**config.mk**
```make
export PLATFORM = ihp-sg13g2
export DESIGN_NAME = pipe_hazard_ctrl
export DESIGN_NICKNAME = d
export VERILOG_FILES = /design/src/rtl/mips_pkg.sv /design/src/rtl/pipe_hazard_decode.sv /design/src/rtl/pipe_hazard_ctrl.sv
export SDC_FILE = /design/constraint.sdc
export NUM_CORES = 1
export LEC_CHECK = 0
export CORE_MARGIN = 20
export CORE_UTILIZATION = 30
export DETAILED_ROUTE_END_ITERATION = 16
export DONT_BUFFER_PORTS = 1
export PLACE_DENSITY = 0.5
export RECOVER_POWER = 100
export SLEW_MARGIN = 5
export SYNTH_ARGS = -nofsm -noshare
export SYNTH_HDL_FRONTEND = slang
export SYNTH_SLANG_ARGS = --single-unit
```
**constraint.sdc**
```tcl
create_clock -name clk -period 4.11 [get_ports clk]
set_clock_uncertainty 0.2 [all_clocks]
set_input_delay 0.411 -clock clk [delete_from_list [all_inputs] [get_ports clk]]
set_output_delay 0.411 -clock clk [all_outputs]
set_load 0.01 [all_outputs]
```
**src/rtl/mips_pkg.sv**
```systemverilog
// Shared definitions for the 8-bit MIPS core with 20-bit instructions:
// instruction field positions, opcodes of interest and the hazard FSM states.
package mips_pkg;

  localparam int OPC_MSB = 19;
  localparam int OPC_LSB = 15;
  localparam int RD_MSB  = 14;
  localparam int RD_LSB  = 12;
  localparam int RS_MSB  = 11;
  localparam int RS_LSB  = 9;
  localparam int RT_MSB  = 8;
  localparam int RT_LSB  = 6;

  localparam logic [4:0]  OP_JMP = 5'b10100;
  localparam logic [4:0]  OP_LD  = 5'b10001;
  localparam logic [4:0]  OP_HLT = 5'b11110;
  localparam logic [19:0] NOP    = 20'h00000;

  typedef enum logic [1:0] {
    ST_RUN      = 2'd0,
    ST_JMP_WAIT = 2'd1,
    ST_LD_CHK   = 2'd2,
    ST_HALT     = 2'd3
  } state_t;

  function automatic logic [4:0] op_of(input logic [19:0] ins);
    return ins[OPC_MSB:OPC_LSB];
  endfunction

  function automatic logic [2:0] rd_of(input logic [19:0] ins);
    return ins[RD_MSB:RD_LSB];
  endfunction

  function automatic logic [2:0] rs_of(input logic [19:0] ins);
    return ins[RS_MSB:RS_LSB];
  endfunction

  function automatic logic [2:0] rt_of(input logic [19:0] ins);
    return ins[RT_MSB:RT_LSB];
  endfunction

endpackage

```
**src/rtl/pipe_hazard_decode.sv**
```systemverilog
// Combinational decode of the fetched instruction: control-flow opcodes and
// the load-use dependency against the destination of the preceding LD.
module pipe_hazard_decode
  import mips_pkg::*;
(
  input  logic [19:0] ins_pm,
  input  logic [2:0]  ld_rd,
  output logic        is_jmp,
  output logic        is_ld,
  output logic        is_hlt,
  output logic        ld_hazard
);

  logic unused_bits;

  assign is_jmp    = (op_of(ins_pm) == OP_JMP);
  assign is_ld     = (op_of(ins_pm) == OP_LD);
  assign is_hlt    = (op_of(ins_pm) == OP_HLT);
  // Both source fields are compared regardless of opcode; a false hit only costs a bubble.
  assign ld_hazard = (rs_of(ins_pm) == ld_rd) || (rt_of(ins_pm) == ld_rd);

  assign unused_bits = ^{ins_pm[RD_MSB:RD_LSB], ins_pm[5:0]};

endmodule

```
**src/rtl/pipe_hazard_ctrl.sv**
```systemverilog
// Pipeline sequencing controller: jump bubbles, load-use interlock, halt and
// external memory hold, plus a saturating count of stall cycles.
module pipe_hazard_ctrl
  import mips_pkg::*;
#(
  parameter int JMP_BUBBLES = 2,
  parameter int CNT_W       = 8
) (
  input  logic             clk,
  input  logic             reset,
  input  logic [19:0]      ins_pm,
  input  logic             ext_hold,
  output logic             pc_en,
  output logic             ifid_en,
  output logic             ifid_flush,
  output logic             idex_flush,
  output logic             pc_ld_jmp,
  output logic             halted,
  output logic [CNT_W-1:0] stall_cnt
);

  localparam logic [1:0] BUB_INIT = 2'(JMP_BUBBLES - 1);

  state_t           state_reg, state_next;
  logic [1:0]       bub_cnt_reg, bub_cnt_next;
  logic [2:0]       ld_rd_reg, ld_rd_next;
  logic [CNT_W-1:0] stall_cnt_reg;
  logic             is_jmp, is_ld, is_hlt, ld_hazard;
  logic             run_decode;
  logic             stall_inc;

  pipe_hazard_decode u_decode (
    .ins_pm    (ins_pm),
    .ld_rd     (ld_rd_reg),
    .is_jmp    (is_jmp),
    .is_ld     (is_ld),
    .is_hlt    (is_hlt),
    .ld_hazard (ld_hazard)
  );

  always_comb begin
    state_next   = state_reg;
    bub_cnt_next = bub_cnt_reg;
    ld_rd_next   = ld_rd_reg;
    pc_en        = 1'b1;
    ifid_en      = 1'b1;
    ifid_flush   = 1'b0;
    idex_flush   = 1'b0;
    pc_ld_jmp    = 1'b0;
    halted       = 1'b0;
    run_decode   = 1'b0;

    if (!reset) begin
      // Present RUN-idle strobes while reset is held, whatever is on ins_pm.
    end else if (state_reg == ST_HALT) begin
      pc_en      = 1'b0;
      ifid_en    = 1'b0;
      ifid_flush = 1'b1;
      halted     = 1'b1;
    end else if (ext_hold) begin
      pc_en   = 1'b0;
      ifid_en = 1'b0;
    end else begin
      case (state_reg)
        ST_JMP_WAIT: begin
          ifid_flush = 1'b1;
          if (bub_cnt_reg != 2'd0) begin
            pc_en        = 1'b0;
            bub_cnt_next = bub_cnt_reg - 2'd1;
          end else begin
            pc_ld_jmp  = 1'b1;
            state_next = ST_RUN;
          end
        end
        ST_LD_CHK: begin
          if (ld_hazard) begin
            pc_en      = 1'b0;
            ifid_en    = 1'b0;
            idex_flush = 1'b1;
            state_next = ST_RUN;
          end else begin
            run_decode = 1'b1;
          end
        end
        default: run_decode = 1'b1;
      endcase
    end

    if (run_decode) begin
      state_next = ST_RUN;
      if (is_jmp) begin
        state_next   = ST_JMP_WAIT;
        bub_cnt_next = BUB_INIT;
      end else if (is_ld) begin
        state_next = ST_LD_CHK;
        ld_rd_next = rd_of(ins_pm);
      end else if (is_hlt) begin
        // Keep the PC parked on the HLT and feed a NOP behind it.
        state_next = ST_HALT;
        pc_en      = 1'b0;
        ifid_flush = 1'b1;
      end
    end
  end

  assign stall_inc = !pc_en && !ext_hold && (state_reg != ST_HALT);
  assign stall_cnt = stall_cnt_reg;

  always_ff @(posedge clk or negedge reset) begin
    if (!reset) begin
      state_reg     <= ST_RUN;
      bub_cnt_reg   <= 2'd0;
      ld_rd_reg     <= 3'd0;
      stall_cnt_reg <= '0;
    end else begin
      state_reg   <= state_next;
      bub_cnt_reg <= bub_cnt_next;
      ld_rd_reg   <= ld_rd_next;
      if (stall_inc && (stall_cnt_reg != {CNT_W{1'b1}}))
        stall_cnt_reg <= stall_cnt_reg + 1'b1;
    end
  end

endmodule

```
==> metrics.csv, run 1 <==
stage;metric;value;unit
outcome;status;finished, final reports clean;
detailed_routing;Via density;6.40;
finish;final instance area;1600;sq um
clock_network;clock sinks;15;
pwr;total power;373;uW
detailed_routing;drt drc;0;
finish;share of cells above drive strength 1;0.0729;
clock_network;TritonCTS Buffers;5;
detailed_routing;Post-Route WL;3.00;mm
detailed_routing;drt first pass iters;4;
place;cell count after placement;90;
worst_setup_path;Max stage delay on crit path;0.25;ns
clock_network;CTS max path bufs;2;
worst_setup_path;CP top delay family;simple AND/OR/NAND/NOR gates;
timing;final hold slack;0.0954;ns
synth;dominant cells by area after synthesis;dfrbpq_1, xor2_1, xnor2_1, nand3_1, nand2_1;
worst_setup_path;Cell Chain, Critical Path;inv_1, nor4_1, or3_1, and2_1;
detailed_routing;post-route ant nets;0;
die;die height;112;um
synth;top-area cell type share of the netlist area;0.476;
finish;NumNets Final;120;
die;IO Pins;37;
worst_setup_path;Worst Setup End Kind;primary output;
place;gpl congestion;0.523;
synth;post-synthesis register bit count;15;
finish;# fillers;332;
die;Die Area;12500;sq um
clock_network;setup bufs post-CTS;0;
timing;max frequency;0.569;GHz
worst_setup_path;Worst setup SP type;register;
timing;final critical-path setup slack;2.35;ns
worst_setup_path;Slowest-stage cell, CP;dfrbpq_1;
pwr;Worst VDD drop;1.73;mV
worst_setup_path;Crit path buffers/inverters;1;
synth;predominant post-synthesis flop cell;dfrbpq_1;
flow_run;maxcap violations;0;
finish;Final Non-Filler Cells;96;
clock_network;root buffer cell;buf_4;
synth;syn_area_per_cell;17.0;sq um
synth;commonest cells in the netlist;dfrbpq_1, nand2_1, nand3_1, nor2_1, xor2_1;
clock_network;CTS tree;done;
place;pre-CTS setup slack;2.37;ns
grt;antenna violations before repair;0;
finish;fin util;0.328;
synth;top-count cell post-synth;dfrbpq_1;
clock_network;post_cts resized;0;
worst_setup_path;CP Class;reg2out;
timing;Setup TNS;0;ns
worst_setup_path;arrival time at the worst endpoint;1.15;ns
grt;first-pass GRT wire length;4.68;mm
die;Tap Cells;0;
finish;area of the multi-input gates;778;sq um
finish;area growth from synthesis to layout;3.41;%
grt;Overflow after GRT;0;
timing;Slew Viols, Final;0;
worst_setup_path;CP required;3.50;ns
grt;vias in the first global route;669;
min_path;Worst Hold Class;reg2reg;
pwr;PwrDens;234;nW/um^2
grt;gr usage total;0.0368;
synth;Mapped Area;1540;sq um
die;core area;4870;sq um
timing;max_slew headroom;0.876;
timing;final setup vio count;0;
timing;Final Cycle Share;0.428;
synth;syn nets;114;
timing;worst slew pin tran;0.312;ns
synth;area leader, netlist;dfrbpq_1;
clock_network;cts hold-fix bufs;0;
grt;largest net degree at the start of global routing;21;
place;port buffer count;0;
timing;RSZ-0062 raised after global routing;no;
clock_network;Max H-tree Level;2;
place;area post-placement;1530;sq um
synth;register area share after synthesis;0.476;
finish;max reg flops;8;
synth;Synth cell types;24;
detailed_routing;DR WL/cell;31.2;um
clock_network;CTS clk-pin slew, worst paths;0.04;ns
die;Starting Density;0.317;
timing;max-fanout violation count;0;
die;FP Rows;18;
synth;Gate Count Post-Synth;91;
pwr;Pleak;207;nW
detailed_routing;Iter 0 DRT Violations;37;
die;Die Wd;112;um
worst_setup_path;CP max FO;7;
detailed_routing;DR vias;614;
timing;crit path time final;1.76;ns
finish;ant diodes;0;
finish;Seq. cell area;735;sq um
timing;Final Hold Vio Count;0;
clock_network;Clock Latency Late Sink;0.18;ns
place;DP HPWL;2.39;mm
synth;YS warnings;1;
## layout by cell type, fill, tap and decap left out, types with 3 or more instances in the layout
cell type | Yosys | layout
buf_4 | 0 | 5
xor2_1 | 7 | 7
nor2_1 | 7 | 7
nand3_1 | 7 | 7
nor4_1 | 4 | 5
o21ai_1 | 4 | 4
xnor2_1 | 5 | 5
dfrbpq_1 | 15 | 15
nor2b_1 | 6 | 6
nand2b_1 | 4 | 4
a21oi_1 | 2 | 3
nand2_1 | 8 | 8
and2_1 | 4 | 4
nand4_1 | 4 | 4
mux2_1 | 3 | 3
## cell families (layout without fill, tap and decap cells)
family                    count (synthesis)  count (layout)  share of synthesized area
xor gates and xnor gates                 12              12                      0.113
DFF                                      15              15                      0.476
buffers and inverters                     2               7                    0.00940
and+or+nand+nor                          50              50                      0.301
AOI/OAI and AO/OA                         8               8                     0.0529
muxes                                     4               4                     0.0482
## cell type report
type | instances | area share
Inverter | 1 | 0.00341
Sequential cell | 15 | 0.460
Multi-Input combinational cell | 74 | 0.488
Clock inverter | 1 | 0.00341
Clock buffer | 5 | 0.0455
## worst paths after layout
| kind | cells after the start | from | slack (ns) | end |
|---|---|---|---|---|
| setup / recovery | 4 | state_reg[1] | 2.35 | pc_en |
| hold / removal | 2 | bub_cnt_reg[1] | 0.1 | bub_cnt_reg[1] |
| setup reg to reg | 6 | ld_rd_reg[2] | 2.54 | stall_cnt[3] |
| hold reg to reg | 2 | bub_cnt_reg[1] | 0.1 | bub_cnt_reg[1] |
| max in group asynchronous | 0 | reset | 3.56 | stall_cnt[4] |
| min in group asynchronous | 0 | reset | 0.12 | ld_rd_reg[2] |
## worst min-delay path, cell delays in order, from the launching register on
cell	delay [ns]
dfrbpq_1	0.19
o21ai_1	0.05
nor2b_1	0.03
## power breakdown
part	internal [mW]	switching, mW
Clock	0.0452	0.0353
Combinational	0.0191	0.0146
Sequential	0.233	0.0251
## layer usage
| layer | wire [um] | vias to the layer above | track usage |
|---|---|---|---|
| Metal1 | - | 338 | - |
| Metal2 | 1730 | 272 | 0.0954 |
| Metal3 | 1260 | 4 | 0.0570 |
| Metal4 | 13 | 0 | 0 |
| Metal5 | 0 | - | 0 |
(Power assumes the default switching activity.)
==> run 2: changes to the inputs <==
clock period = 1.8 ns   (was 4.11 ns; I/O delays follow)
==> run 2 against run 1 <==
Against the previous run:
- hold slack worse by 0.090 ns
- sequential cell count unchanged
- cell count up 7.3%
- die area unchanged
- routed wire length up 1.3%
- non-clock buffer count up 7
- sequential share of layout area down 2.8 points
- core utilization up 2.1 points
- first-iteration DRC count up 22%
- clock-buffer cell count unchanged
- combinational power rose to 2.7 times the previous value
- critical path type is now in2out
- highest routed layer unchanged
==> metrics.csv, run 2 (synthesis results as in run 1) <==
stage;metric;value;unit
finish;Final Non-Filler Cells;103;
timing;crit path time final;1.64;ns
timing;final setup vio count;0;
worst_setup_path;crit path from;reset;
timing;max frequency;0.611;GHz
grt;largest net degree at the start of global routing;18;
pwr;Worst VDD drop;4.73;mV
worst_setup_path;R2R Path Start;state_reg[1];
finish;NumNets Final;127;
finish;most common cell after layout, fill and taps aside;dfrbpq_1;
finish;final instance area;1700;sq um
finish;ant diodes;0;
grt;first-pass GRT wire length;4.70;mm
timing;max_slew headroom;0.885;
die;Tap Cells;0;
timing;Slew Viols, Final;0;
finish;max reg flops;8;
die;Die Area;12500;sq um
detailed_routing;Post-Route WL;3.04;mm
place;area post-placement;1530;sq um
timing;max-fanout violation count;0;
worst_setup_path;CP Class;in2out;
worst_setup_path;CP max FO;8;
timing;Final Cycle Share;0.910;
worst_setup_path;arrival time at the worst endpoint;1.26;ns
grt;antenna violations before repair;0;
detailed_routing;WL Metal3;1.32;mm
worst_setup_path;R2R cell count;6;
grt;Overflow after GRT;0;
worst_setup_path;Worst Setup End Kind;primary output;
die;Starting Density;0.317;
timing;final hold slack;0.00543;ns
detailed_routing;post-route ant nets;0;
clock_network;clock sinks;15;
clock_network;TritonCTS Buffers;5;
clock_network;Max H-tree Level;2;
detailed_routing;Iter 0 DRT Violations;45;
min_path;Worst Hold Class;in2reg;
die;core area;4870;sq um
finish;commonest non-fill, non-tap cells in the layout;dfrbpq_1, nand2_1, xor2_1, nor2_1, nand3_1;
detailed_routing;Via density;6.31;
place;DP HPWL;2.30;mm
clock_network;CTS tree;done;
outcome;status;finished, final reports clean;
place;pre-CTS setup slack;0.355;ns
detailed_routing;Metal4 WL;16;um
detailed_routing;drt drc;0;
die;FP Rows;18;
finish;area growth from synthesis to layout;10.1;%
min_path;min-delay src;ins_pm[16];
timing;worst slew pin tran;0.288;ns
clock_network;setup bufs post-CTS;0;
die;IO Pins;37;
timing;RSZ-0062 raised after global routing;no;
die;Die Wd;112;um
timing;Final Hold Vio Count;0;
place;port buffer count;0;
detailed_routing;Metal2 wire length;1.70;mm
detailed_routing;DR WL/cell;29.5;um
pwr;Pleak;204;nW
die;die height;112;um
worst_setup_path;Worst setup SP type;input pin;
clock_network;Clock Latency Late Sink;0.18;ns
timing;Setup TNS;0;ns
timing;final critical-path setup slack;0.162;ns
detailed_routing;DR vias;650;
finish;share of cells above drive strength 1;0.0874;
worst_setup_path;CP required;1.42;ns
clock_network;CTS clk-pin slew, worst paths;0.04;ns
place;gpl congestion;0.524;
finish;fin util;0.349;
clock_network;root buffer cell;buf_4;
grt;gr usage total;0.0369;
clock_network;CTS max path bufs;2;
pwr;total power;862;uW
detailed_routing;drt first pass iters;4;
grt;vias in the first global route;698;
min_path;WHS Path Cells;3;
flow_run;maxcap violations;0;
pwr;PwrDens;507;nW/um^2
place;cell count after placement;90;
## run 2: cell types whose count changed in the layout (fill, tap and decap cells not counted), sizes merged
cell         previous run  this run
buf                     5         7
dlygate4sd3             0         5
## run 2: path summary, 6_finish.rpt
path | endpoint | slack, ns
setup / recovery | idex_flush | 0.16
hold / removal | state_reg[0] | 0.005
setup reg to reg | stall_cnt[3] | 0.33
hold reg to reg | bub_cnt_reg[1] | 0.09
max in group asynchronous | ld_rd_reg[2] | 0.60
min in group asynchronous | stall_cnt[6] | 0.35
## run 2: repair_timing
| item | CTS | global route |
|---|---|---|
| hold buffers | 5 | 0 |
| gates resized for setup | 0 | 1 |
| hold endpoints to repair | 20 | 0 |
| setup endpoints to repair | 0 | 1 |
## run 2: where the power goes
group	internal, mW	total (mW)	switching, mW
clock network	0.103	0.182	0.0782
logic	0.0505	0.0901	0.0396
registers	0.533	0.591	0.0577
total	0.687	0.862	0.176
## run 2: critical path, cell delays in order
cell	delay (ns)
dlygate4sd3_1	0.42
buf_1	0.23
buf_2	0.21
nand2_1	0.09
nor2_1	0.13
## run 2: area by class of cell
cell class | instances | area [sq um]
multi-input combinational | 74 | 784
sequential | 15 | 735
timing repair buffer | 7 | 98.0
clock buffer | 5 | 72.6
inverter | 1 | 5.44
fill | 319 | 3170
clock inverter | 1 | 5.44
## run 2: metal layers
layer   vias up  global-route usage  part of all wire
Metal5        -                   0                 0
Metal4        0                   0            0.0053
Metal3        4              0.0622              0.43
Metal2      287              0.0887              0.56
Metal1      359                   -                 -
